<file path="src/rtl/udp_echo_responder.sv">
// UDP echo endpoint: swaps addresses/ports of datagrams addressed to LOCAL_PORT and
// streams the payload straight back; other datagrams are drained and counted.
module udp_echo_responder #(
  parameter logic [15:0]  LOCAL_PORT  = 16'd7,
  parameter logic [7:0]   TTL         = 8'd64,
  parameter int unsigned  COUNT_WIDTH = 32
) (
  input  logic                   clk,
  input  logic                   reset_n,
  // RX header
  input  logic                   rx_hdr_valid_i,
  output logic                   rx_hdr_ready_o,
  input  logic [31:0]            rx_ip_source_ip_i,
  input  logic [31:0]            rx_ip_dest_ip_i,
  input  logic [15:0]            rx_source_port_i,
  input  logic [15:0]            rx_dest_port_i,
  input  logic [15:0]            rx_length_i,
  input  logic [15:0]            rx_checksum_i,
  // RX payload
  input  logic [7:0]             rx_tdata_i,
  input  logic                   rx_tkeep_i,
  input  logic                   rx_tvalid_i,
  output logic                   rx_tready_o,
  input  logic                   rx_tlast_i,
  input  logic                   rx_tuser_i,
  // TX header
  output logic                   tx_hdr_valid_o,
  input  logic                   tx_hdr_ready_i,
  output logic [5:0]             tx_ip_dscp_o,
  output logic [1:0]             tx_ip_ecn_o,
  output logic [7:0]             tx_ip_ttl_o,
  output logic [31:0]            tx_ip_source_ip_o,
  output logic [31:0]            tx_ip_dest_ip_o,
  output logic [15:0]            tx_source_port_o,
  output logic [15:0]            tx_dest_port_o,
  output logic [15:0]            tx_length_o,
  output logic [15:0]            tx_checksum_o,
  // TX payload
  output logic [7:0]             tx_tdata_o,
  output logic                   tx_tkeep_o,
  output logic                   tx_tvalid_o,
  input  logic                   tx_tready_i,
  output logic                   tx_tlast_o,
  output logic                   tx_tuser_o,
  // Statistics
  output logic [COUNT_WIDTH-1:0] echo_count,
  output logic [COUNT_WIDTH-1:0] drop_count
);

  typedef enum logic [1:0] {StIdle, StHdr, StPayload, StDrop} state_e;

  state_e                 state_q, state_d;
  logic                   active_q;
  logic                   latch_hdr, echo_inc, drop_inc;
  logic [31:0]            src_ip_q, dst_ip_q;
  logic [15:0]            src_port_q, dst_port_q, length_q;
  logic [COUNT_WIDTH-1:0] echo_count_q, drop_count_q;

  // Incoming checksum is discarded: the TX checksum is offloaded downstream.
  logic unused_checksum;
  assign unused_checksum = ^rx_checksum_i;

  always_comb begin
    state_d        = state_q;
    rx_hdr_ready_o = 1'b0;
    rx_tready_o    = 1'b0;
    tx_hdr_valid_o = 1'b0;
    tx_tvalid_o    = 1'b0;
    latch_hdr      = 1'b0;
    echo_inc       = 1'b0;
    drop_inc       = 1'b0;
    unique case (state_q)
      StIdle: begin
        // active_q holds readies low until the first edge after reset release.
        rx_hdr_ready_o = active_q;
        if (rx_hdr_valid_i && active_q) begin
          if (rx_dest_port_i == LOCAL_PORT) begin
            latch_hdr = 1'b1;
            state_d   = StHdr;
          end else begin
            state_d   = StDrop;
          end
        end
      end
      StHdr: begin
        tx_hdr_valid_o = 1'b1;
        if (tx_hdr_ready_i) state_d = StPayload;
      end
      StPayload: begin
        tx_tvalid_o = rx_tvalid_i;
        rx_tready_o = tx_tready_i;
        if (rx_tvalid_i && tx_tready_i && rx_tlast_i) begin
          echo_inc = 1'b1;
          state_d  = StIdle;
        end
      end
      StDrop: begin
        rx_tready_o = 1'b1;
        if (rx_tvalid_i && rx_tlast_i) begin
          drop_inc = 1'b1;
          state_d  = StIdle;
        end
      end
      default: state_d = StIdle;
    endcase
  end

  always_ff @(posedge clk or negedge reset_n) begin
    if (!reset_n) begin
      state_q      <= StIdle;
      active_q     <= 1'b0;
      src_ip_q     <= '0;
      dst_ip_q     <= '0;
      src_port_q   <= '0;
      dst_port_q   <= '0;
      length_q     <= '0;
      echo_count_q <= '0;
      drop_count_q <= '0;
    end else begin
      state_q  <= state_d;
      active_q <= 1'b1;
      if (latch_hdr) begin
        // Swap at latch time so the TX fields come straight from flops.
        src_ip_q   <= rx_ip_dest_ip_i;
        dst_ip_q   <= rx_ip_source_ip_i;
        src_port_q <= rx_dest_port_i;
        dst_port_q <= rx_source_port_i;
        length_q   <= rx_length_i;
      end
      if (echo_inc) echo_count_q <= echo_count_q + COUNT_WIDTH'(1);
      if (drop_inc) drop_count_q <= drop_count_q + COUNT_WIDTH'(1);
    end
  end

  assign tx_ip_dscp_o      = 6'd0;
  assign tx_ip_ecn_o       = 2'd0;
  assign tx_ip_ttl_o       = TTL;
  assign tx_ip_source_ip_o = src_ip_q;
  assign tx_ip_dest_ip_o   = dst_ip_q;
  assign tx_source_port_o  = src_port_q;
  assign tx_dest_port_o    = dst_port_q;
  assign tx_length_o       = length_q;
  assign tx_checksum_o     = 16'd0;

  assign tx_tdata_o = rx_tdata_i;
  assign tx_tkeep_o = rx_tkeep_i;
  assign tx_tlast_o = rx_tlast_i;
  assign tx_tuser_o = rx_tuser_i;

  assign echo_count = echo_count_q;
  assign drop_count = drop_count_q;

endmodule

</file>
<file path="config.mk">
export PLATFORM = asap7
export DESIGN_NAME = udp_echo_responder
export DESIGN_NICKNAME = d
export VERILOG_FILES = /design/src/rtl/udp_echo_responder.sv
export SDC_FILE = /design/constraint.sdc
export NUM_CORES = 1
export LEC_CHECK = 0
export ABC_AREA = 1
export BUFFER_PORTS_ARGS = -buffer_cell BUFx4_ASAP7_75t_R
export CAP_MARGIN = 25
export CELL_PAD_IN_SITES_DETAIL_PLACEMENT = 1
export CELL_PAD_IN_SITES_GLOBAL_PLACEMENT = 1
export CORE_MARGIN = 1
export CORE_UTILIZATION = 25
export CORNER = TC
export CTS_CLUSTER_DIAMETER = 20
export DETAILED_ROUTE_END_ITERATION = 12
export PLACE_DENSITY = 0.55
export SETUP_SLACK_MARGIN = 2.0
export SLEW_MARGIN = 20
export SYNTH_ARGS = -nofsm -noshare
export SYNTH_HDL_FRONTEND = slang
export SYNTH_SLANG_ARGS = --single-unit
export TNS_END_PERCENT = 5
</file>
<file path="constraint.sdc">
# times in ps, capacitances in fF
create_clock -name clk -period 300 [get_ports clk]
set_input_delay 0 -clock clk [delete_from_list [all_inputs] [get_ports clk]]
set_output_delay 0 -clock clk [all_outputs]
set_load 2 [all_outputs]
</file>
==> results.py, run 1 <==
metrics = {
    "setup_path": {
        "path_delay_family": "buffers and inverters",
        "path_depth": 7,
        "critical-path-slowest-cell": "DFFASRHQNx1_ASAP7_75t_R",
        "worst_path_most_repeated_cell": "BUFx3_ASAP7_75t_R",
        "cp-end-kind": "flop",
        "worst_ep_required_time_ps": 361,
        "critical_path.cell_chain": "BUFx3, AND2x2, AND3x1, BUFx6f, BUFx3, AOI21x1, NOR2x1",
        "worst_r2r_path_depth": 7,
        "setup.worst_path.class": "flop to flop",
        "crit_path_start_kind": "flop",
        "arrival_ps": 347,
        "timing.critical_path.slowest_cell_delay_ps": 59,
        "combined_buffer_and_inverter_count_along_the_critical_path": 3,
        "crit_fanout": 17,
    },
    "global_routing": {
        "grt_max_degree": 72,
        "grt_use_total_pct": 7.91,
        "grt_overflow_total": 0,
        "grt_pass1_wl_mm": 6.91,
        "grt_pass1_vias": 12471,
    },
    "floorplanning": {
        "die_y_um": 26.7,
        "start_util_pct": 25.2,
        "fp.coreArea_sq_um": 606,
        "fp.dieW_um": 26.7,
        "floorplan.io_pins": 368,
        "rows": 91,
        "die_area_sq_um": 715,
    },
    "min_path": {
        "holdCritPathClass": "input port to output pin",
        "whs_path_depth": 0,
    },
    "synth": {
        "yosys.area.top_type_share_pct": 44.4,
        "netlist_area_sq_um": 153,
        "yosys_warnings": 1,
        "synth_cells": 1126,
        "ys_seq_area_share_pct": 44.4,
        "postSynthRegisterBits": 179,
        "synth_top_area_cell": "DFFASRHQNx1_ASAP7_75t_R",
        "synth_area_leaders": "DFFASRHQNx1_ASAP7_75t_R, NOR2x1_ASAP7_75t_R, AOI21x1_ASAP7_75t_R",
        "synthesized_area_divided_by_synthesized_cell_count_sq_um": 0.136,
        "post_synth_num_cell_types": 29,
    },
    "sta": {
        "fmax_mhz": 3490,
        "hold_viol": 0,
        "timing_max_transition_violations_final": 0,
        "period_share_pct": 95.5,
        "timing.max_slew.rel_slack_pct": 26.1,
        "shortest_clock_period_the_worst_path_allows_after_layout_ps": 287,
        "tns_ps": 0,
        "max_slew.worst_pin.slew_ps": 237,
        "grt_setup_unrepaired": "true",
        "setup_viol": 0,
        "fin_worst_skew_ps": 7.06,
    },
    "power_and_ir_drop": {
        "power.leakage_nw": 208,
        "power.ir.vdd_worst_uv": 4190,
        "power_density_mw_per_mm2": 7350,
    },
    "detailed_routing": {
        "wl_m4_um": 415,
        "vias": 12459,
        "detail_route.vias_per_cell": 5.63,
        "detail_route.iter0.violations": 158,
        "remaining_drc_errors": 0,
        "maxUsedRoutingLayer": "M6",
        "route.layer.m2.wl_mm": 1.67,
        "finalWirelength_mm": 4.66,
        "post_detailed_route_wirelength_per_cell_um": 2.11,
        "route.m3.wl_mm": 2.32,
        "route.antenna.remaining_nets": 0,
        "detail_route.first_pass.iterations": 3,
    },
    "clock_tree": {
        "cts_made_buffers": 17,
        "cts_tree": "done",
        "max-clock-path-buffers": 2,
        "worst_setup_hold_path_clk_slew_ps": 14,
        "clock_sink_total": 179,
        "cts_root_buffer": "BUFx8_ASAP7_75t_R",
        "clock_latency_ps": 83,
        "cts.htree.levels": 4,
    },
    "run": {
        "maxCapViolations": 0,
    },
    "placement": {
        "placement.io_buffers": 299,
        "gp_congestion": 0.542,
        "placedCellCount": 1777,
        "detailed_place_hpwl_mm": 3.23,
    },
    "cells_and_area": {
        "layout-area-overhead-vs-synth_pct": 52.2,
        "layout-drive-gt1-share_pct": 42.6,
        "antenna_diodes": 0,
        "design.final.nets": 2163,
        "count_of_placed_standard_cells_in_the_final_layout_fillers_left_out": 2213,
    },
    "outcome": {
        "status": "completed",
    },
}
synthesized netlist by cell type:
cell and count:
NOR3x1_ASAP7_75t_R 10, OA21x2_ASAP7_75t_R 1, DFFASRHQNx1_ASAP7_75t_R 179, TIELOx1_ASAP7_75t_R 1, AO21x1_ASAP7_75t_R 5, BUFx4f_ASAP7_75t_R 1, NOR3x2_ASAP7_75t_R 1, NOR2x1_ASAP7_75t_R 306
XOR2x2_ASAP7_75t_R 51, INVx1_ASAP7_75t_R 209, BUFx3_ASAP7_75t_R 11, OA22x2_ASAP7_75t_R 1, OAI21x1_ASAP7_75t_R 8, AND3x1_ASAP7_75t_R 13, AND2x2_ASAP7_75t_R 31, TIEHIx1_ASAP7_75t_R 1
NAND3x2_ASAP7_75t_R 1, NAND2x2_ASAP7_75t_R 1, AO22x1_ASAP7_75t_R 1, AND4x1_ASAP7_75t_R 4, BUFx6f_ASAP7_75t_R 3, OR2x2_ASAP7_75t_R 1, AOI21x1_ASAP7_75t_R 101, BUFx12f_ASAP7_75t_R 8
NAND3x1_ASAP7_75t_R 30, AND2x4_ASAP7_75t_R 1, NOR2x2_ASAP7_75t_R 3, NAND2x1_ASAP7_75t_R 88, BUFx2_ASAP7_75t_R 55
stage by stage:
stage                     utilization [%]  instance area (sq um)  total power (W)  hold WS, ps  setup WS (ps)
final                                38.4                    233          0.00171       0.0420           13.5
after global routing                 38.4                    233          0.00178       0.0467          0.198
after CTS                            37.8                    229          0.00171        -21.9          0.980
after detailed placement             32.1                    195         0.000841       0.0412           5.14
after global placement               32.1                    195         0.000841       0.0412           8.58
after floorplan                         -                    162         0.000710        -21.2           18.7
registers in the layout (all words and copies together) (netlist names):
| name | flops |
|---|---|
| drop_count | 32 |
| echo_count | 32 |
| tx_ip_dest_ip_o | 32 |
| tx_ip_source_ip_o | 32 |
| tx_dest_port_o | 16 |
| tx_length_o | 16 |
| tx_source_port_o | 16 |
| state_q | 2 |
| active_q | 1 |
final cells by class:
class                           instances  area (sq um)
Clock buffer                           18          5.48
Clock inverter                         14          2.49
Fill cell                            3806           374
Inverter                              209          9.14
Multi-Input combinational cell        658          68.4
Sequential cell                       179          67.9
Tap cell                              182          5.31
Tie cell                              212          9.27
Timing Repair Buffer                  741          64.8
power by group:
group / total, W / leakage (nW) / switching (W) / internal [W]
Clock: 0.000778 / 10.8 / 0.000356 / 0.000422
Combinational: 0.000440 / 169 / 0.000221 / 0.000218
Sequential: 0.000493 / 27.5 / 0.0000231 / 0.000470
Total: 0.00171 / 208 / 0.000600 / 0.00111
layout by cell type, fill, tap and decap left out, types with 2 or more instances in the layout:
| cell type | count |
|---|---|
| AND3x1_ASAP7_75t_R | 13 |
| AND4x1_ASAP7_75t_R | 4 |
| BUFx3_ASAP7_75t_R | 24 |
| CKINVDCx5p33_ASAP7_75t_R | 3 |
| NAND3x2_ASAP7_75t_R | 2 |
| NOR2x2_ASAP7_75t_R | 3 |
| AO21x1_ASAP7_75t_R | 5 |
| NAND2x1_ASAP7_75t_R | 88 |
| INVx1_ASAP7_75t_R | 209 |
| BUFx4_ASAP7_75t_R | 298 |
| OAI21x1_ASAP7_75t_R | 8 |
| TIELOx1_ASAP7_75t_R | 31 |
| BUFx8_ASAP7_75t_R | 3 |
| BUFx6f_ASAP7_75t_R | 12 |
| BUFx16f_ASAP7_75t_R | 16 |
| INVx6_ASAP7_75t_R | 4 |
| NOR3x1_ASAP7_75t_R | 10 |
| TIEHIx1_ASAP7_75t_R | 181 |
| BUFx10_ASAP7_75t_R | 4 |
| BUFx2_ASAP7_75t_R | 399 |
| XOR2x2_ASAP7_75t_R | 51 |
| INVx4_ASAP7_75t_R | 2 |
| INVx8_ASAP7_75t_R | 3 |
| NAND3x1_ASAP7_75t_R | 29 |
| DFFASRHQNx1_ASAP7_75t_R | 179 |
| AND2x2_ASAP7_75t_R | 31 |
| NOR2x1_ASAP7_75t_R | 306 |
| AOI21x1_ASAP7_75t_R | 101 |
what timing repair did:
item / CTS / global route
hold buffers: 363 / 37
endpoints found under the setup margin: 4 / 92
pin swaps: 0 / 1
gates cloned: 0 / 0
endpoints found under the hold margin: 173 / 20
setup buffers: 0 / 4
logic make-up (layout without fill, tap and decap cells):
group	Yosys count	after routing	share of synthesized area, %
and+or+nand+nor	490	490	30.4
xor gates and xnor gates	51	51	5.35
DFF	179	179	44.4
AOI/OAI and AO/OA	117	117	8.85
buffers and inverters	287	982	11.0
other	2	212	0.0572
per-layer routing:
metal | global-route usage [%] | vias up
M7 | 0 | -
M6 | 0.0352 | 0
M5 | 2.74 | 8
M4 | 3.71 | 246
M3 | 16.6 | 562
M2 | 15.6 | 6792
M1 | - | 4851
worst paths after layout:
| kind | start | end | slack (ps) |
|---|---|---|---|
| max in group asynchronous | reset_n | tx_ip_dest_ip_o[21] | 174 |
| hold reg to reg | tx_source_port_o[2] | tx_source_port_o[2] | 56 |
| setup reg to reg | state_q[0] | tx_dest_port_o[11] | 13 |
| hold / removal | rx_tdata_i[4] | tx_tdata_o[4] | 0.04 |
| setup / recovery | state_q[0] | tx_dest_port_o[11] | 13 |
| min in group asynchronous | reset_n | active_q | 24 |
No activity file was read; power rests on OpenSTA's default activity.
==> run 2, diff against run 1 <==
--- a/config.mk
+++ b/config.mk
@@ -11,11 +11,11 @@
 export CELL_PAD_IN_SITES_DETAIL_PLACEMENT = 1
 export CELL_PAD_IN_SITES_GLOBAL_PLACEMENT = 1
 export CORE_MARGIN = 1
-export CORE_UTILIZATION = 25
+export CORE_UTILIZATION = 44
 export CORNER = TC
 export CTS_CLUSTER_DIAMETER = 20
 export DETAILED_ROUTE_END_ITERATION = 12
-export PLACE_DENSITY = 0.55
+export PLACE_DENSITY = 0.86
 export SETUP_SLACK_MARGIN = 2.0
 export SLEW_MARGIN = 20
 export SYNTH_ARGS = -nofsm -noshare
==> constraint.sdc (replaced) <==
# times in ps, capacitances in fF
create_clock -name clk -period 370 [get_ports clk]
set_input_delay 0 -clock clk [delete_from_list [all_inputs] [get_ports clk]]
set_output_delay 0 -clock clk [all_outputs]
set_load 2 [all_outputs]
==> run 2 against run 1 <==
  * The run now ends with max-slew violations, negative setup slack unresolved
  * Wire length increased by 23%
  * Via count increased by 8.5%
  * Die area down 40%
  * Hold slack barely moved
  * Maximum frequency fell by 31%
  * Critical path type unchanged
==> results.py, run 2 (synthesis results as in run 1) <==
metrics = {
    "global_routing": {
        "grt_pass1_vias": 13227,
        "grt_use_total_pct": 14.7,
        "grt_max_degree": 98,
        "grt_overflow_total": 0,
        "grt_pass1_wl_mm": 7.71,
    },
    "setup_path": {
        "crit_fanout": 97,
        "crit_path_start_kind": "flop",
        "arrival_ps": 486,
        "cp-end-kind": "flop",
        "setup.worst_path.class": "flop to flop",
        "worst_ep_required_time_ps": 440,
    },
    "clock_tree": {
        "clock_latency_ps": 88,
        "clock_sink_total": 179,
        "cts_made_buffers": 17,
        "cts.htree.levels": 4,
        "max-clock-path-buffers": 2,
        "worst_setup_hold_path_clk_slew_ps": 18,
        "cts_root_buffer": "BUFx4_ASAP7_75t_R",
        "cts_tree": "done",
    },
    "sta": {
        "layout_setup_ws_ps": -46.1,
        "fmax_mhz": 2400,
        "tns_ps": -1643,
        "setup_viol": 66,
        "fin_worst_skew_ps": 6.46,
        "final.hold.worst_slack_ps": 0.0404,
        "timing.max_slew.rel_slack_pct": -11.7,
        "max_slew.worst_pin.slew_ps": 358,
        "hold_viol": 0,
        "timing_max_transition_violations_final": 42,
        "period_share_pct": 112,
        "shortest_clock_period_the_worst_path_allows_after_layout_ps": 416,
    },
    "floorplanning": {
        "start_util_pct": 44.8,
        "die_y_um": 20.6,
        "fp.dieW_um": 20.6,
        "die_area_sq_um": 426,
        "rows": 68,
        "floorplan.io_pins": 368,
        "fp.coreArea_sq_um": 341,
    },
    "detailed_routing": {
        "route.antenna.remaining_nets": 0,
        "detail_route.first_pass.iterations": 4,
        "remaining_drc_errors": 0,
        "detail_route.vias_per_cell": 6.32,
        "finalWirelength_mm": 5.71,
        "detail_route.iter0.violations": 238,
        "vias": 13515,
        "post_detailed_route_wirelength_per_cell_um": 2.67,
    },
    "placement": {
        "detailed_place_hpwl_mm": 2.79,
        "placement.io_buffers": 299,
        "placedCellCount": 1703,
        "gp_congestion": 0.578,
        "placed_area_sq_um": 191,
    },
    "cells_and_area": {
        "final-seq-area_sq_um": 67.9,
        "design.final.nets": 2136,
        "design_area_sq_um": 226,
        "antenna_diodes": 0,
        "layout_common_cells": "BUFx2_ASAP7_75t_R, NOR2x1_ASAP7_75t_R, BUFx4_ASAP7_75t_R",
        "layout-area-overhead-vs-synth_pct": 47.8,
        "fill_cells": 2782,
        "layout_commonest_cell": "BUFx2_ASAP7_75t_R",
        "multi_input_area_sq_um": 68.2,
        "layout-drive-gt1-share_pct": 41.8,
        "count_of_placed_standard_cells_in_the_final_layout_fillers_left_out": 2140,
    },
    "power_and_ir_drop": {
        "power_density_mw_per_mm2": 5320,
        "power.leakage_nw": 211,
        "power.ir.vdd_worst_uv": 4020,
    },
    "outcome": {
        "failed_checks": "max-slew violations, negative setup slack",
        "status": "finished with violations",
    },
    "run": {
        "maxCapViolations": 0,
    },
    "min_path": {
        "holdCritPathClass": "input port to output pin",
    },
}
-- run 2: changes by cell type in the layout (fill, tap and decap cells not counted), sizes merged --
cell     before  now
CKINVDC       4    0
BUF         759  737
INV         219  218
-- run 2: cell type report --
cell class / instances / area share (%)
Multi-Input combinational cell: 658 / 30.2
Sequential cell: 179 / 30.0
Timing Repair Buffer: 714 / 27.6
Tie cell: 212 / 4.10
Inverter: 209 / 4.04
Clock buffer: 23 / 1.97
Tap cell: 136 / 1.75
Clock inverter: 9 / 0.348
-- run 2: routing by layer --
layer  GRT usage, %  wire length [um]  part of all wire (%)  vias to the layer above
M1                -                 -                     -                     4798
M3             34.1              3140                    55                     1001
M5             6.50               382                   6.7                       10
M2             26.1              1610                    28                     7413
M7                0                 8                  0.14                        -
M6           0.0292                 1                 0.018                        4
M4             4.81               565                   9.9                      289
-- run 2: path summary, 6_finish.rpt --
kind	from	to	slack (ps)	cells after the start
max	state_q[0]	tx_ip_source_ip_o[15]	-46	6
min	rx_tdata_i[3]	tx_tdata_o[3]	0.04	0
max reg2reg	state_q[0]	tx_ip_source_ip_o[15]	-46	6
min reg2reg	tx_source_port_o[1]	tx_source_port_o[1]	58	1
max in group asynchronous	reset_n	drop_count[16]	249	7
min in group asynchronous	reset_n	tx_dest_port_o[9]	12	6
-- run 2: stage by stage --
step	total power (W)	util, %	setup WS [ps]
2_1_floorplan	0.000575	-	88.7
3_3_place_gp	0.000659	56.0	54.4
3_5_place_dp	0.000663	56.0	48.6
4_1_cts	0.00118	65.0	24.8
5_1_grt	0.00123	66.3	-60.1
6_report	0.00120	66.3	-46.1
-- run 2: power breakdown --
| part | switching, W | internal (W) | leakage [nW] | total, W |
|---|---|---|---|---|
| sequential | 0.0000270 | 0.000379 | 27.5 | 0.000406 |
| combinational | 0.000165 | 0.000135 | 176 | 0.000301 |
| clock | 0.000236 | 0.000260 | 7.55 | 0.000496 |
| total | 0.000428 | 0.000774 | 211 | 0.00120 |
-- run 2: timing repair --
action	in CTS	in global routing
hold buffers	349	55
setup buffers	0	0
hold endpoints to repair	196	17
-- run 2: worst max-delay path, cell delays in order, from the launching register on --
cell and delay [ps]:
DFFASRHQNx1_ASAP7_75t_R 79, AND2x2_ASAP7_75t_R 32, AND3x1_ASAP7_75t_R 43, BUFx24_ASAP7_75t_R 40, AOI21x1_ASAP7_75t_R 45, NOR2x1_ASAP7_75t_R 20
BUFx2_ASAP7_75t_R 24
